## src/rtl/stack_mem_ctrl.sv

```systemverilog
// stack_mem_ctrl: sequences push/pop/peek/clear commands onto a single-port
// synchronous stack RAM, owns the stack pointer and reports done/err.
module stack_mem_ctrl #(
  parameter int DATA_W = 8,
  parameter int ADDR_W = 5
) (
  input  logic              clk,
  input  logic              rst,
  input  logic              op_valid,
  input  logic [1:0]        op,
  input  logic [DATA_W-1:0] wdata,
  output logic              op_ready,
  output logic              done,
  output logic              err,
  output logic [DATA_W-1:0] rdata,
  output logic [ADDR_W:0]   sp,
  output logic              full,
  output logic              empty,
  output logic [ADDR_W-1:0] mem_addr,
  output logic              mem_we,
  output logic [DATA_W-1:0] mem_wdata,
  input  logic [DATA_W-1:0] mem_rdata
);

  localparam int DEPTH = 2 ** ADDR_W;
  localparam logic [ADDR_W:0] SP_MAX = (ADDR_W + 1)'(DEPTH);
  localparam logic [ADDR_W:0] SP_ONE = (ADDR_W + 1)'(1);

  typedef enum logic [2:0] {
    S_IDLE, S_WRITE, S_READ, S_CAPTURE, S_DONE, S_ERR
  } state_t;

  typedef enum logic [1:0] {
    OP_PUSH  = 2'b00,
    OP_POP   = 2'b01,
    OP_PEEK  = 2'b10,
    OP_CLEAR = 2'b11
  } op_t;

  state_t          state;
  op_t             op_q;
  logic [ADDR_W:0] sp_dec;

  assign sp_dec   = sp - SP_ONE;
  assign op_ready = (state == S_IDLE);
  assign full     = (sp == SP_MAX);
  assign empty    = (sp == '0);

  // Command sequencer; outputs are registered on the transition into the
  // state that owns them so mem_we/mem_addr/done line up with that state.
  always_ff @(posedge clk) begin
    if (rst) begin
      state     <= S_IDLE;
      op_q      <= OP_PUSH;
      sp        <= '0;
      rdata     <= '0;
      done      <= 1'b0;
      err       <= 1'b0;
      mem_we    <= 1'b0;
      mem_addr  <= '0;
      mem_wdata <= '0;
    end else begin
      done   <= 1'b0;
      err    <= 1'b0;
      mem_we <= 1'b0;
      case (state)
        S_IDLE: begin
          if (op_valid) begin
            op_q <= op_t'(op);
            case (op_t'(op))
              OP_PUSH: begin
                if (full) begin
                  state <= S_ERR;
                  done  <= 1'b1;
                  err   <= 1'b1;
                end else begin
                  state     <= S_WRITE;
                  mem_we    <= 1'b1;
                  mem_addr  <= sp[ADDR_W-1:0];
                  mem_wdata <= wdata;
                end
              end
              OP_POP, OP_PEEK: begin
                if (empty) begin
                  state <= S_ERR;
                  done  <= 1'b1;
                  err   <= 1'b1;
                end else begin
                  state    <= S_READ;
                  mem_addr <= sp_dec[ADDR_W-1:0];
                end
              end
              default: begin
                sp    <= '0;
                state <= S_DONE;
                done  <= 1'b1;
              end
            endcase
          end
        end
        S_WRITE: begin
          sp       <= sp + SP_ONE;
          state    <= S_DONE;
          done     <= 1'b1;
          mem_addr <= '0;
        end
        S_READ: begin
          state <= S_CAPTURE;
        end
        S_CAPTURE: begin
          rdata <= mem_rdata;
          if (op_q == OP_POP) sp <= sp_dec;
          state    <= S_DONE;
          done     <= 1'b1;
          mem_addr <= '0;
        end
        default: begin
          state <= S_IDLE;
        end
      endcase
    end
  end

endmodule

```

## config.mk

```make
export PLATFORM = ihp-sg13g2
export DESIGN_NAME = stack_mem_ctrl
export DESIGN_NICKNAME = d
export VERILOG_FILES = /design/src/rtl/stack_mem_ctrl.sv
export SDC_FILE = /design/constraint.sdc
export NUM_CORES = 1
export LEC_CHECK = 0
export BUFFER_PORTS_ARGS = -buffer_cell sg13g2_buf_2
export CAP_MARGIN = 10
export CORE_MARGIN = 35
export CORE_UTILIZATION = 30
export DETAILED_ROUTE_END_ITERATION = 12
export PLACE_DENSITY = 0.6
export SETUP_SLACK_MARGIN = 0.1
export SYNTH_ARGS = -nofsm -noshare
export SYNTH_HDL_FRONTEND = slang
export SYNTH_SLANG_ARGS = --single-unit
```

## constraint.sdc

```tcl
create_clock -name clk -period 2.65 [get_ports clk]
set_clock_uncertainty 0.2 [all_clocks]
set_input_delay 0.53 -clock clk [delete_from_list [all_inputs] [get_ports clk]]
set_output_delay 0.53 -clock clk [all_outputs]
set_load 0.01 [all_outputs]
```

# Word-level counts from Yosys, hierarchy flattened
# Index checks and enable logic that the tools add are counted.
# Widths: inputs -> output; s select.
# op_classes
reduce_logical,14
muxes,21
n_eq_ne,13
bitwise,4
n_addsub,2
# ops
cell,n
$pmux 5 s2,2
$mux 6,3
$pmux 6 s3,1
$mux 5,3
$mux 3,3
$pmux 3 s3,1
$reduce_and 4->1,2
$add 6x1->6 const B,1
$eq 3x2->1 const B,2
$eq 6x6->1 const B,1
$logic_not 6->1,1
$ne 2x2->1 const B,3
$ne 3x3->1 const B,2
$pmux 1 s2,3
$pmux 3 s2,1
$reduce_or 3->1,2
$sub 6x1->6 const B,1
$reduce_and 5->1,1
$eq 2x1->1 const B,2
$mux 1,4
$not 1->1,4
$reduce_or 2->1,2
$reduce_or 4->1,1
$eq 3x1->1 const B,1
other kinds (7),7
# totals
output_inout_bits,33
reg_bits,35
in_bits,21

# Depth between registers and ports, before layout
# Gate-level depths: netlist (run 1).
# depth
word_depth,5
ltp_mapped,7

# Worst setup path before layout (run 1)
# No wires, ideal clock.
# synth_path
path_kind,input -> register
startpoint,input op[0]
endpoint,register mem_addr[4]
slack_ns,1.104
arrival_time_ns,1.228
t_required_ns,2.332
cell_stages,6
cell_sequence,buf_2 > xor2_1 > nand2_1 > xor2_1 > nor2_1 > mux2_1
# synth_between
elab_chain_cells,5
# synth_lines
item,line,rtl
"start, declared",10,"input logic [1:0] op,"
$eq 2x1->1 or $eq 2x2->1 (tied branches),70,case (op_t'(op))
$reduce_or 2->1,70,
$pmux 5 s2,70,
$mux 5,68,if (op_valid) begin
$pmux 5 s2,66,case (state)
"end signal, assigned",79,mem_addr <= sp[ADDR_W-1:0];
"end signal, assigned",90,mem_addr <= sp_dec[ADDR_W-1:0];
"end, declared",19,"output logic [ADDR_W-1:0] mem_addr,"
# Several ways; a longest one is shown, not always the timed one. The select of a mux whose other input is x is not followed.
# A chain may end at the register's enable or synchronous reset.

# Final worst setup path (run 1)
# layout_path
startpoint,register sp[0]
endpoint,output empty
# layout_between
elab_chain_cells,1
# layout_lines
item,line,rtl
"start, declared",16,"output logic [ADDR_W:0] sp,"
"start signal, assigned",102,sp <= sp + SP_ONE;
"start signal, assigned",112,if (op_q == OP_POP) sp <= sp_dec;
$logic_not 6->1,47,assign empty = (sp == '0);
"end, declared",18,"output logic empty,"
# Every way passes these cells.

==> summary.md, run 1 <==
## Clock network
• 9 — TritonCTS buffer count
• done — clock tree from TritonCTS
• 0.23 ns — Clk Latency, worst-skew pair
• 0 — # Post-CTS Setup Buffers
• 0 — number of buffers inserted for hold repair after clock tree synthesis
• 2 — CTS max path bufs
• 35 — CTS Sinks
• 0 — post-CTS sizing
• sg13g2_buf_4 — clock root buffer
• 3 — htree depth
• 0.04 ns — clock transition time at the flip-flop clock pins of the worst setup and hold paths

## Worst hold path
• rdata[3] — worst hold path startpoint
• flip-flop to flip-flop — worst hold path class
• 2 — Worst Hold Depth
• rdata[3] — worst hold endpoint

## Global routing
• 9 — pin count of the biggest net entering global routing
• 3.52% — Overall Global Routing Usage
• 12100 um — global-route wire length before repair
• 0 — antenna violations before repair
• 1879 — number of global-route vias before repair
• 0 — Congestion Overflow GR

## Worst setup path
• 7 — FF-to-FF path depth
• 7 — maximum fanout along the worst path
• mem_wdata[6] — capture instance of the worst register-to-register path
• 1.92 ns — required time at the worst-slack endpoint
• flip-flop to primary output — crit path kind
• flip-flop — critical path launch point type
• 1.09 ns — data arrival time of the worst path
• primary output — Worst setup EP type
• 1.05 ns — minimum setup slack among reg-to-reg paths
• state[2] — launch point of the worst reg-to-reg path

## Floorplan
• 178 um — horizontal die dimension
• 0.0110 mm2 — core footprint
• 54 — # IOs
• 0.0318 mm2 — Die Footprint
• 178 um — Die Span Y
• 32.0% — starting density of the core
• 27 — count of standard-cell rows
• 0 — number of well taps

## Logic synthesis
• sg13g2_dfrbpq_1 — primary flip-flop cell chosen by synthesis mapping
• 48.7% — fraction of the yosys area taken by sequential cells
• sg13g2_dfrbpq_1, sg13g2_a21oi_1, sg13g2_nand2_1, sg13g2_nand2b_1, sg13g2_mux2_1 — leading cell types by total area after synthesis
• 0.00352 mm2 — cell area after technology mapping
• sg13g2_dfrbpq_1 — dominant cell type by area after synthesis
• 35 — Synth Register Bits
• 27 — library cells used by synthesis
• 15.3 um2 — average cell area after synthesis
• 230 — Syn Inst Count
• 48.7% — share of Yosys cell area claimed by the top area cell type
• 1 — synth warn

## Finish
• 0.00442 mm2 — post-route cell area
• sg13g2_buf_2 — most common cell after layout, fill and taps aside
• 335 — filler-free cell count of the finished design
• 25.4% — Area growth syn-to-layout
• sg13g2_buf_2, sg13g2_nand2_1, sg13g2_dfrbpq_1, sg13g2_tiehi, sg13g2_a21oi_1 — highest-count cells in the layout ignoring fill and taps
• 353 — layout net count
• 0 — number of antenna cells inserted
• 20.0% — fraction of final layout cells with drive strength greater than 1

## Place
• 0.00426 mm2 — DP Area
• 0.863 ns — worst slack after detailed placement
• 53 — Port Buf Inserts
• 6580 um — HPWL reported at the end of detailed placement
• 0.533 — gpl congestion
• 321 — Cells after DPL

## Drt
• 84 um — sum of Metal4 wire segment lengths after detailed routing
• 2 — router iterations before antenna repair
• 1762 — via count of the routed design
• 3920 um — sum of Metal3 wire segment lengths after detailed routing
• 54 — DRT iter0 DRCs
• Metal4 — highest routed layer
• 24.0 um — routed len/inst
• 4020 um — length of routed wiring on Metal2
• 0 — number of remaining DRC errors
• 5.26 — Vias/cell
• 0 — count of antenna-violating nets left after detailed routing
• 8030 um — total wire length

## STA
• 0.0965 ns — WHS
• 0 — number of pins with negative max-slew slack in the final report
• 68.6% — share of the clock period used by the worst path
• 86.0% — headroom to the max-slew limit
• 0 — final number of hold-violating endpoints
• 0.832 ns — final critical-path setup slack
• 0 — Setup violations, final
• 0 ns — summed negative setup slack over all endpoints
• 0 — max-fanout violation count
• no — RSZ-0062 raised after global routing
• 0.351 ns — Tightest Pin Transition
• 1.82 ns — final period demand of the worst path
• 550 MHz — Max Fclk

## Outcome
• complete, no violations — status

## Power and ir drop
• 250 mW/mm2 — ratio of total power to cell area
• 423 nW — leak pwr
• 1840 uV — worst supply voltage drop on vdd

## Flow run
• 0 — count of max-cap constraint violations

## critical path, stage by stage (launching register included)
cell             delay [ns]
sg13g2_dfrbpq_1        0.24
sg13g2_nor4_1          0.17
sg13g2_buf_1           0.15
sg13g2_nand2_1         0.15
sg13g2_inv_1           0.06
sg13g2_buf_2           0.10
## report_power, final
part / internal [mW] / switching, mW / total [mW]
registers: 0.733 / 0.00686 / 0.740
logic: 0.0451 / 0.0608 / 0.106
clock network: 0.130 / 0.129 / 0.259
total: 0.908 / 0.197 / 1.11
## logic make-up after synthesis
group                  count (synthesis)  share of synthesized area, %
XOR/XNOR                               5                          2.06
buffers and inverters                 17                          3.92
other                                  1                         0.206
flip-flops                            35                          48.7
AND/OR/NAND/NOR                      108                          26.1
multiplexers                           8                          4.12
AO/OA/AOI/OAI                         56                          14.9
## Yosys cell counts (4+ instances only)
cell type and count:
sg13g2_a21oi_1 34, sg13g2_a22oi_1 4, sg13g2_and2_1 10, sg13g2_buf_1 11, sg13g2_dfrbpq_1 35, sg13g2_mux2_1 8, sg13g2_nand2_1 39, sg13g2_nand2b_1 17
sg13g2_nand3_1 4, sg13g2_nor2_1 15, sg13g2_nor2b_1 8, sg13g2_nor3_1 5, sg13g2_o21ai_1 15
## flip-flops by register name, summed over array words and instances, names as in the netlist
name	flops
mem_wdata	8
rdata	8
sp	6
mem_addr	5
state	3
op_q	2
done	1
err	1
mem_we	1
## layer usage
metal   track usage, %  up-vias
Metal4          0.0418        0
Metal5               0        -
Metal3            6.44       23
Metal2            7.69      769
Metal1               -      970
## layout make-up
| class | count | area (um2) |
|---|---|---|
| repair buffers | 71 | 611 |
| multi-input cells | 177 | 1660 |
| fillers | 734 | 6610 |
| inverters | 3 | 16.3 |
| flip-flops and latches | 35 | 1710 |
| clock buffers | 9 | 131 |
| clock inverters | 5 | 27.2 |
| tie cells | 35 | 254 |
## how the worst max path moves through the flow
stage                     startpoint            to  slack [ns]  cells past startpoint
after floorplan                op[0]   mem_addr[4]        1.10                      6
after global placement         op[1]  mem_wdata[3]        0.89                      7
after detailed placement       op[1]  mem_wdata[6]        0.86                      7
after CTS                      sp[0]         empty        0.80                      5
after global routing           sp[0]         empty        0.68                      5
final                          sp[0]         empty        0.83                      5
## per-stage QoR
stage | total power, mW | util (%)
floorplan | 0.816 | -
global placement | 0.855 | 38.6
detailed placement | 0.856 | 38.6
CTS | 1.12 | 40.1
global route | 1.15 | 40.1
finish | 1.11 | 40.1
No activity file was read; power rests on OpenSTA's default activity.
==> run 2: changes to the inputs <==
ABC_AREA = 1   (was default)
clock period = 1.9 ns   (was 2.65 ns; I/O delays follow)
==> run 2 against run 1 <==
Effect of this change: first-iteration DRC count up 1.9%; worst hold slack lost 0.0081 ns; final cell count is 1.8% lower; register-to-register slack got worse by 0.73 ns; synthesized area shrank 6.7%; non-clock buffer count is 4 lower; power grew 150%; sequential power rose by 81%; critical endpoint is now full.
==> summary.md, run 2 <==
## Outcome
• complete, no violations — status

## STA
• 0 ns — summed negative setup slack over all endpoints, unchanged
• 594 MHz — Max Fclk
• 0.0884 ns — WHS, -0.00809 ns
• 0 — final number of hold-violating endpoints, unchanged
• 0 — Setup violations, final, unchanged
• 0 — max-fanout violation count, unchanged
• 88.7% — share of the clock period used by the worst path
• 0 — number of pins with negative max-slew slack in the final report, unchanged
• 0.215 ns — final critical-path setup slack, -0.616 ns
• yes — RSZ-0062 raised after global routing
• 89.2% — headroom to the max-slew limit, +3.2 points
• 1.68 ns — final period demand of the worst path
• 0.271 ns — Tightest Pin Transition, -0.0808 ns

## Clock network
• 35 — CTS Sinks, unchanged
• 0.23 ns — Clk Latency, worst-skew pair, about the same
• 0.04 ns — clock transition time at the flip-flop clock pins of the worst setup and hold paths, about the same
• 0 — number of buffers inserted for hold repair after clock tree synthesis, unchanged
• 3 — htree depth, unchanged
• 9 — TritonCTS buffer count, unchanged
• done — clock tree from TritonCTS
• sg13g2_buf_4 — clock root buffer
• 2 — CTS max path bufs, unchanged

## Logic synthesis
• sg13g2_inv_1, sg13g2_a21oi_1, sg13g2_dfrbpq_1, sg13g2_o21ai_1, sg13g2_nand2_1 — synth cell count leaders
• 0% — share of synthesized area spent on multiplexers, -4.1 points
• 52.2% — share of Yosys cell area claimed by the top area cell type, +3.5 points
• 17.4% — simple-gate share of the synthesized area, -8.7 points
• 0.00329 mm2 — cell area after technology mapping, -6.7%
• 21 — library cells used by synthesis, -22%
• compound AO/OA/AOI/OAI gates — largest family of logic cells by synthesized area
• sg13g2_dfrbpq_1 — dominant cell type by area after synthesis
• 1.33% — share of the synthesized netlist area taken by xor and xnor gates, -0.74 points
• sg13g2_dfrbpq_1 — primary flip-flop cell chosen by synthesis mapping
• 1 — synth warn, unchanged
• sg13g2_inv_1 — most numerous cell in the Yosys netlist
• sg13g2_dfrbpq_1, sg13g2_a21oi_1, sg13g2_o21ai_1, sg13g2_inv_1, sg13g2_nand2_1 — leading cell types by total area after synthesis
• 35 — Synth Register Bits, unchanged
• 14.8 um2 — average cell area after synthesis, -3.3%
• 222 — Syn Inst Count, -3.5%
• 52.2% — fraction of the yosys area taken by sequential cells, +3.5 points
• 19.8% — area fraction in compound gates after synthesis, +4.8 points

## Global routing
• Metal2 — busiest layer in global routing
• 1650 — number of global-route vias before repair, -12%
• 3.32% — Overall Global Routing Usage, -0.19 points
• 0 — antenna violations before repair, unchanged
• 0% — global routing usage on Metal4, -0.042 points
• 5.01% — GR Layer Usage Metal3, -1.4 points
• 11000 um — global-route wire length before repair, -9.4%
• 0 — Congestion Overflow GR, unchanged
• 9 — pin count of the biggest net entering global routing, unchanged
• 8.64% — GRT Metal2 Usage, +0.94 points

## Drt
• 4.98 — Vias/cell, -5.3%
• 7350 um — total wire length, -8.4%
• 4 — router iterations before antenna repair, +2
• 22.3 um — routed len/inst, -6.7%
• 0 — number of remaining DRC errors, unchanged
• 55 — DRT iter0 DRCs, +1.9%
• 0 — count of antenna-violating nets left after detailed routing, unchanged
• 1638 — via count of the routed design, -7.0%

## Finish
• mem_wdata x8, rdata x8, sp x6 — largest registers ranked by flip-flop count
• 677 — fill cell count, -7.8%
• 28.1% — Area growth syn-to-layout
• 347 — layout net count, -1.7%
• 0 — number of antenna cells inserted, unchanged
• 24.3% — fraction of final layout cells with drive strength greater than 1, +4.3 points
• sg13g2_buf_2 — most common cell after layout, fill and taps aside
• sg13g2_buf_2, sg13g2_inv_1, sg13g2_a21oi_1 — highest-count cells in the layout ignoring fill and taps

## Worst setup path
• flip-flop to primary output — crit path kind
• primary output — Worst setup EP type
• 1.32 ns — required time at the worst-slack endpoint, -0.60 ns
• 1.10 ns — data arrival time of the worst path, about the same
• 5 — maximum fanout along the worst path, -2
• flip-flop — critical path launch point type

## Power and ir drop
• 9590 uV — worst supply voltage drop on vdd, +420%
• 389 nW — leak pwr, -7.9%
• 652 mW/mm2 — ratio of total power to cell area, +160%
• 2.74 mW — total power, +150%

## Place
• 0.514 — gpl congestion, -3.5%
• 6010 um — HPWL reported at the end of detailed placement, -8.7%
• 53 — Port Buf Inserts, unchanged
• 0.206 ns — worst slack after detailed placement, -0.657 ns

## Floorplan
• 0 — number of well taps, unchanged
• 175 um — Die Span Y, -2.1%
• 26 — count of standard-cell rows, -3.7%
• 32.1% — starting density of the core, +0.15 points
• 0.0305 mm2 — Die Footprint, -4.1%
• 175 um — horizontal die dimension, -2.1%
• 0.0102 mm2 — core footprint, -7.1%
• 54 — # IOs, unchanged

## Worst hold path
• flip-flop to flip-flop — worst hold path class

## Flow run
• 0 — count of max-cap constraint violations, unchanged

-- run 2: area by class of cell --
cell class / count / area, um2 / area share, %
tie cells: 35 / 254 / 6.04
flip-flops and latches: 35 / 1720 / 40.8
repair buffers: 67 / 584 / 13.9
multi-input cells: 137 / 1270 / 30.2
clock inverters: 5 / 27.2 / 0.647
inverters: 41 / 223 / 5.30
clock buffers: 9 / 131 / 3.10
-- run 2: worst paths after layout --
check / startpoint / to / slack (ns) / cells after the start
setup reg to reg: state[1] / sp[0] / 0.32 / 9
hold reg to reg: rdata[4] / rdata[4] / 0.09 / 2
hold / removal: rdata[4] / rdata[4] / 0.09 / 2
setup / recovery: sp[1] / full / 0.22 / 6
-- run 2: stage by stage --
stage	std cells	area, um2	utilization, %
2_1_floorplan	256	3530	-
4_1_cts	326	4180	40.8
3_3_place_gp	312	4020	39.3
3_5_place_dp	312	4020	39.3
6_report	329	4210	41.1
5_1_grt	329	4210	41.1
-- run 2: critical path, cell delays in order (launching register included) --
cell and delay [ns]:
sg13g2_dfrbpq_1 0.23, sg13g2_nor2_2 0.11, sg13g2_nand3_1 0.18, sg13g2_nor2b_2 0.11, sg13g2_nand2_1 0.09, sg13g2_inv_1 0.06, sg13g2_buf_2 0.09
-- run 2: kinds of logic (layout without fill, tap and decap cells) --
kind of cell,count (synthesis),count (layout)
buffers and inverters,49,122
DFF,35,35
other,1,35
xor gates and xnor gates,3,3
AOI/OAI and AO/OA,71,71
and+or+nand+nor,63,63
-- run 2: per-layer routing --
layer	up-vias	wire length, um
Metal1	922	-
Metal2	695	4140
Metal3	21	3070
Metal4	0	134
Metal5	-	0
-- run 2: repair_timing --
action,4_1_cts,5_1_grt
resized for setup,0,2
setup buffers,0,3
setup endpoints to repair,0,3
-- run 2: power breakdown --
part           internal, mW  switching, mW  total (mW)
Sequential             1.26         0.0872        1.34
Clock                 0.181          0.183       0.364
Combinational         0.432          0.603        1.04
==> run 3: changes to the inputs <==
clock period = 1.6 ns   (was 1.9 ns; I/O delays follow)
==> run 3 against run 2 <==
Effect of this change: register-to-register slack worse by 0.16 ns; critical path depth unchanged; sequential power up 17%; sequential cell count unchanged; routed wire length up 3.2%; clock power up 18%; combinational power up 36%; count of clock-buffer cells in the layout unchanged; global-route usage up 0.12 points; sequential share of layout area down 1.5 points; worst hold slack worse by 0.040 ns; die area unchanged.
==> summary.md, run 3 (synthesized netlist as in run 2, its figures left out) <==
## Drt
• 58 — DRT iter0 DRCs, +5.5%
• 7580 um — total wire length, +3.2%
• 0 — number of remaining DRC errors, unchanged
• 4.89 — Vias/cell, -1.8%
• 22.0 um — routed len/inst, -1.6%
• 4 — router iterations before antenna repair, unchanged
• 0 — count of antenna-violating nets left after detailed routing, unchanged
• 1687 — via count of the routed design, +3.0%

## STA
• 0.174 ns — Tightest Pin Transition, -0.0963 ns
• 90.9% — share of the clock period used by the worst path
• 0 — max-fanout violation count, unchanged
• 0 — number of pins with negative max-slew slack in the final report, unchanged
• 93.1% — headroom to the max-slew limit, +3.8 points
• 0.145 ns — final critical-path setup slack, -0.0700 ns
• yes — RSZ-0062 raised after global routing
• 1.45 ns — final period demand of the worst path
• 687 MHz — Max Fclk
• 0 ns — summed negative setup slack over all endpoints, unchanged
• 0 — Setup violations, final, unchanged
• 0 — final number of hold-violating endpoints, unchanged

## Floorplan
• 54 — # IOs, unchanged
• 175 um — horizontal die dimension, unchanged
• 32.1% — starting density of the core, unchanged
• 0.0102 mm2 — core footprint, unchanged
• 26 — count of standard-cell rows, unchanged
• 0.0305 mm2 — Die Footprint, unchanged
• 0 — number of well taps, unchanged
• 175 um — Die Span Y, unchanged

## Finish
• 0.00172 mm2 — area used by sequential logic in the layout, unchanged
• sg13g2_buf_2, sg13g2_inv_1, sg13g2_a21oi_1 — highest-count cells in the layout ignoring fill and taps
• 0.00128 mm2 — area of the multi-input gates, +0.57%
• 0 — number of antenna cells inserted, unchanged
• sg13g2_buf_2 — most common cell after layout, fill and taps aside
• mem_wdata x8, rdata x8, sp x6 — largest registers ranked by flip-flop count
• 42.7% — Final Core Density, +1.6 points
• 363 — layout net count, +4.6%
• 678 — fill cell count, +0.15%
• 345 — filler-free cell count of the finished design, +4.9%
• 32.9% — Area growth syn-to-layout
• 0.00437 mm2 — post-route cell area, +3.8%
• 24.9% — fraction of final layout cells with drive strength greater than 1, +0.61 points

## Clock network
• 9 — TritonCTS buffer count, unchanged
• sg13g2_buf_4 — clock root buffer
• done — clock tree from TritonCTS
• 3 — htree depth, unchanged
• 2 — CTS max path bufs, unchanged
• 0.04 ns — clock transition time at the flip-flop clock pins of the worst setup and hold paths, about the same
• 35 — CTS Sinks, unchanged
• 0.23 ns — Clk Latency, worst-skew pair, about the same
• 0 — number of buffers inserted for hold repair after clock tree synthesis, unchanged

## Global routing
• 0 — antenna violations before repair, unchanged
• 9 — pin count of the biggest net entering global routing, unchanged
• 3.45% — Overall Global Routing Usage, +0.12 points
• 11500 um — global-route wire length before repair, +4.8%
• 1804 — number of global-route vias before repair, +9.3%
• 0 — Congestion Overflow GR, unchanged

## Power and ir drop
• 2.33 mW — internal portion of total power, +24%
• 31.8% — switching power as a share of total power, -0.033 points
• 5760 uV — worst supply voltage drop on vdd, -40%
• 46.1% — part of the total power dissipated in sequential elements, -2.9 points
• 12.6% — clock network fraction of design power, -0.7 points
• 782 mW/mm2 — ratio of total power to cell area, +20%
• 1.09 mW — switching power, +24%
• 41.3% — Comb power frac, +3.6 points
• 378 nW — leak pwr, -2.8%

## Outcome
• complete, no violations — status

## Worst setup path
• 0.93 ns — data arrival time of the worst path, -0.17 ns
• sg13g2_dfrbpq_1 — Critical-path top delay cell
• flip-flop — critical path launch point type
• flip-flop to primary output — crit path kind
• 1.08 ns — required time at the worst-slack endpoint, -0.24 ns
• 0.19 ns — worst stage delay on the critical path, -0.04 ns
• primary output — Worst setup EP type
• 2 — Buf/Inv on CP, unchanged
• simple AND/OR/NAND/NOR gates — Worst path top cell family by delay
• nor2_2 -> nand3_1 -> nor2b_2 -> nand2_1 -> inv_1 -> buf_2 — Cell Chain, Critical Path
• 4 — maximum fanout along the worst path, -1

## Place
• 53 — Port Buf Inserts, unchanged
• 0.0774 ns — worst slack after detailed placement, -0.129 ns
• 323 — Cells after DPL, +3.5%
• 6190 um — HPWL reported at the end of detailed placement, +3.1%
• 0.00411 mm2 — DP Area, +2.3%
• 0.514 — gpl congestion, about the same

## Worst hold path
• input pin to flip-flop — worst hold path class

## Flow run
• 0 — count of max-cap constraint violations, unchanged

[run 3: worst register-to-register path: cells and delay by family, from the launching register on]
family,cells,stage delay (ns)
AND/OR/NAND/NOR,7,0.64
buffers and inverters,3,0.29
flip-flops,1,0.19
[run 3: metal layers]
layer,wire length [um],GRT usage [%]
Metal5,0,0
Metal4,86,0
Metal3,3150,5.33
Metal2,4350,8.79
[run 3: metrics by stage]
| step | hold slack [ns] | power, mW |
|---|---|---|
| detailed placement | 0.0795 | 2.92 |
| CTS | 0.0351 | 3.39 |
| finish | 0.0481 | 3.41 |
| global route | 0.0276 | 3.68 |
| floorplan | 0.0697 | 2.41 |
| global placement | 0.0743 | 2.91 |
[run 3: what timing repair did]
item,in CTS,in global routing
resized for setup,2,7
endpoints found under the setup margin,2,12
setup buffers,2,6
pin swaps,2,1
[run 3: worst paths after layout]
kind,startpoint,end,slack (ns),cells past startpoint
worst max-delay path,sp[1],empty,0.15,6
worst min register to register,rdata[4],rdata[4],0.09,2
worst max register to register,sp[1],mem_addr[4],0.16,10
worst min-delay path,rst,mem_we,0.05,2
[run 3: power groups by stage]
| stage | clock network [mW] | logic, mW | registers (mW) |
|---|---|---|---|
| global placement | 0 | 1.32 | 1.58 |
| CTS | 0.455 | 1.37 | 1.57 |
| detailed placement | 0 | 1.33 | 1.59 |
| finish | 0.430 | 1.41 | 1.57 |
| floorplan | 0 | 0.786 | 1.62 |
| global route | 0.493 | 1.60 | 1.59 |
[run 3: cell type report]
cell class              count  share of cell area, %
clock buffers               9                   2.99
clock inverters             5                  0.623
inverters                  41                   5.19
multi-input cells         137                   29.3
flip-flops and latches     35                   39.3
tie cells                  35                   5.82
repair buffers             83                   16.8
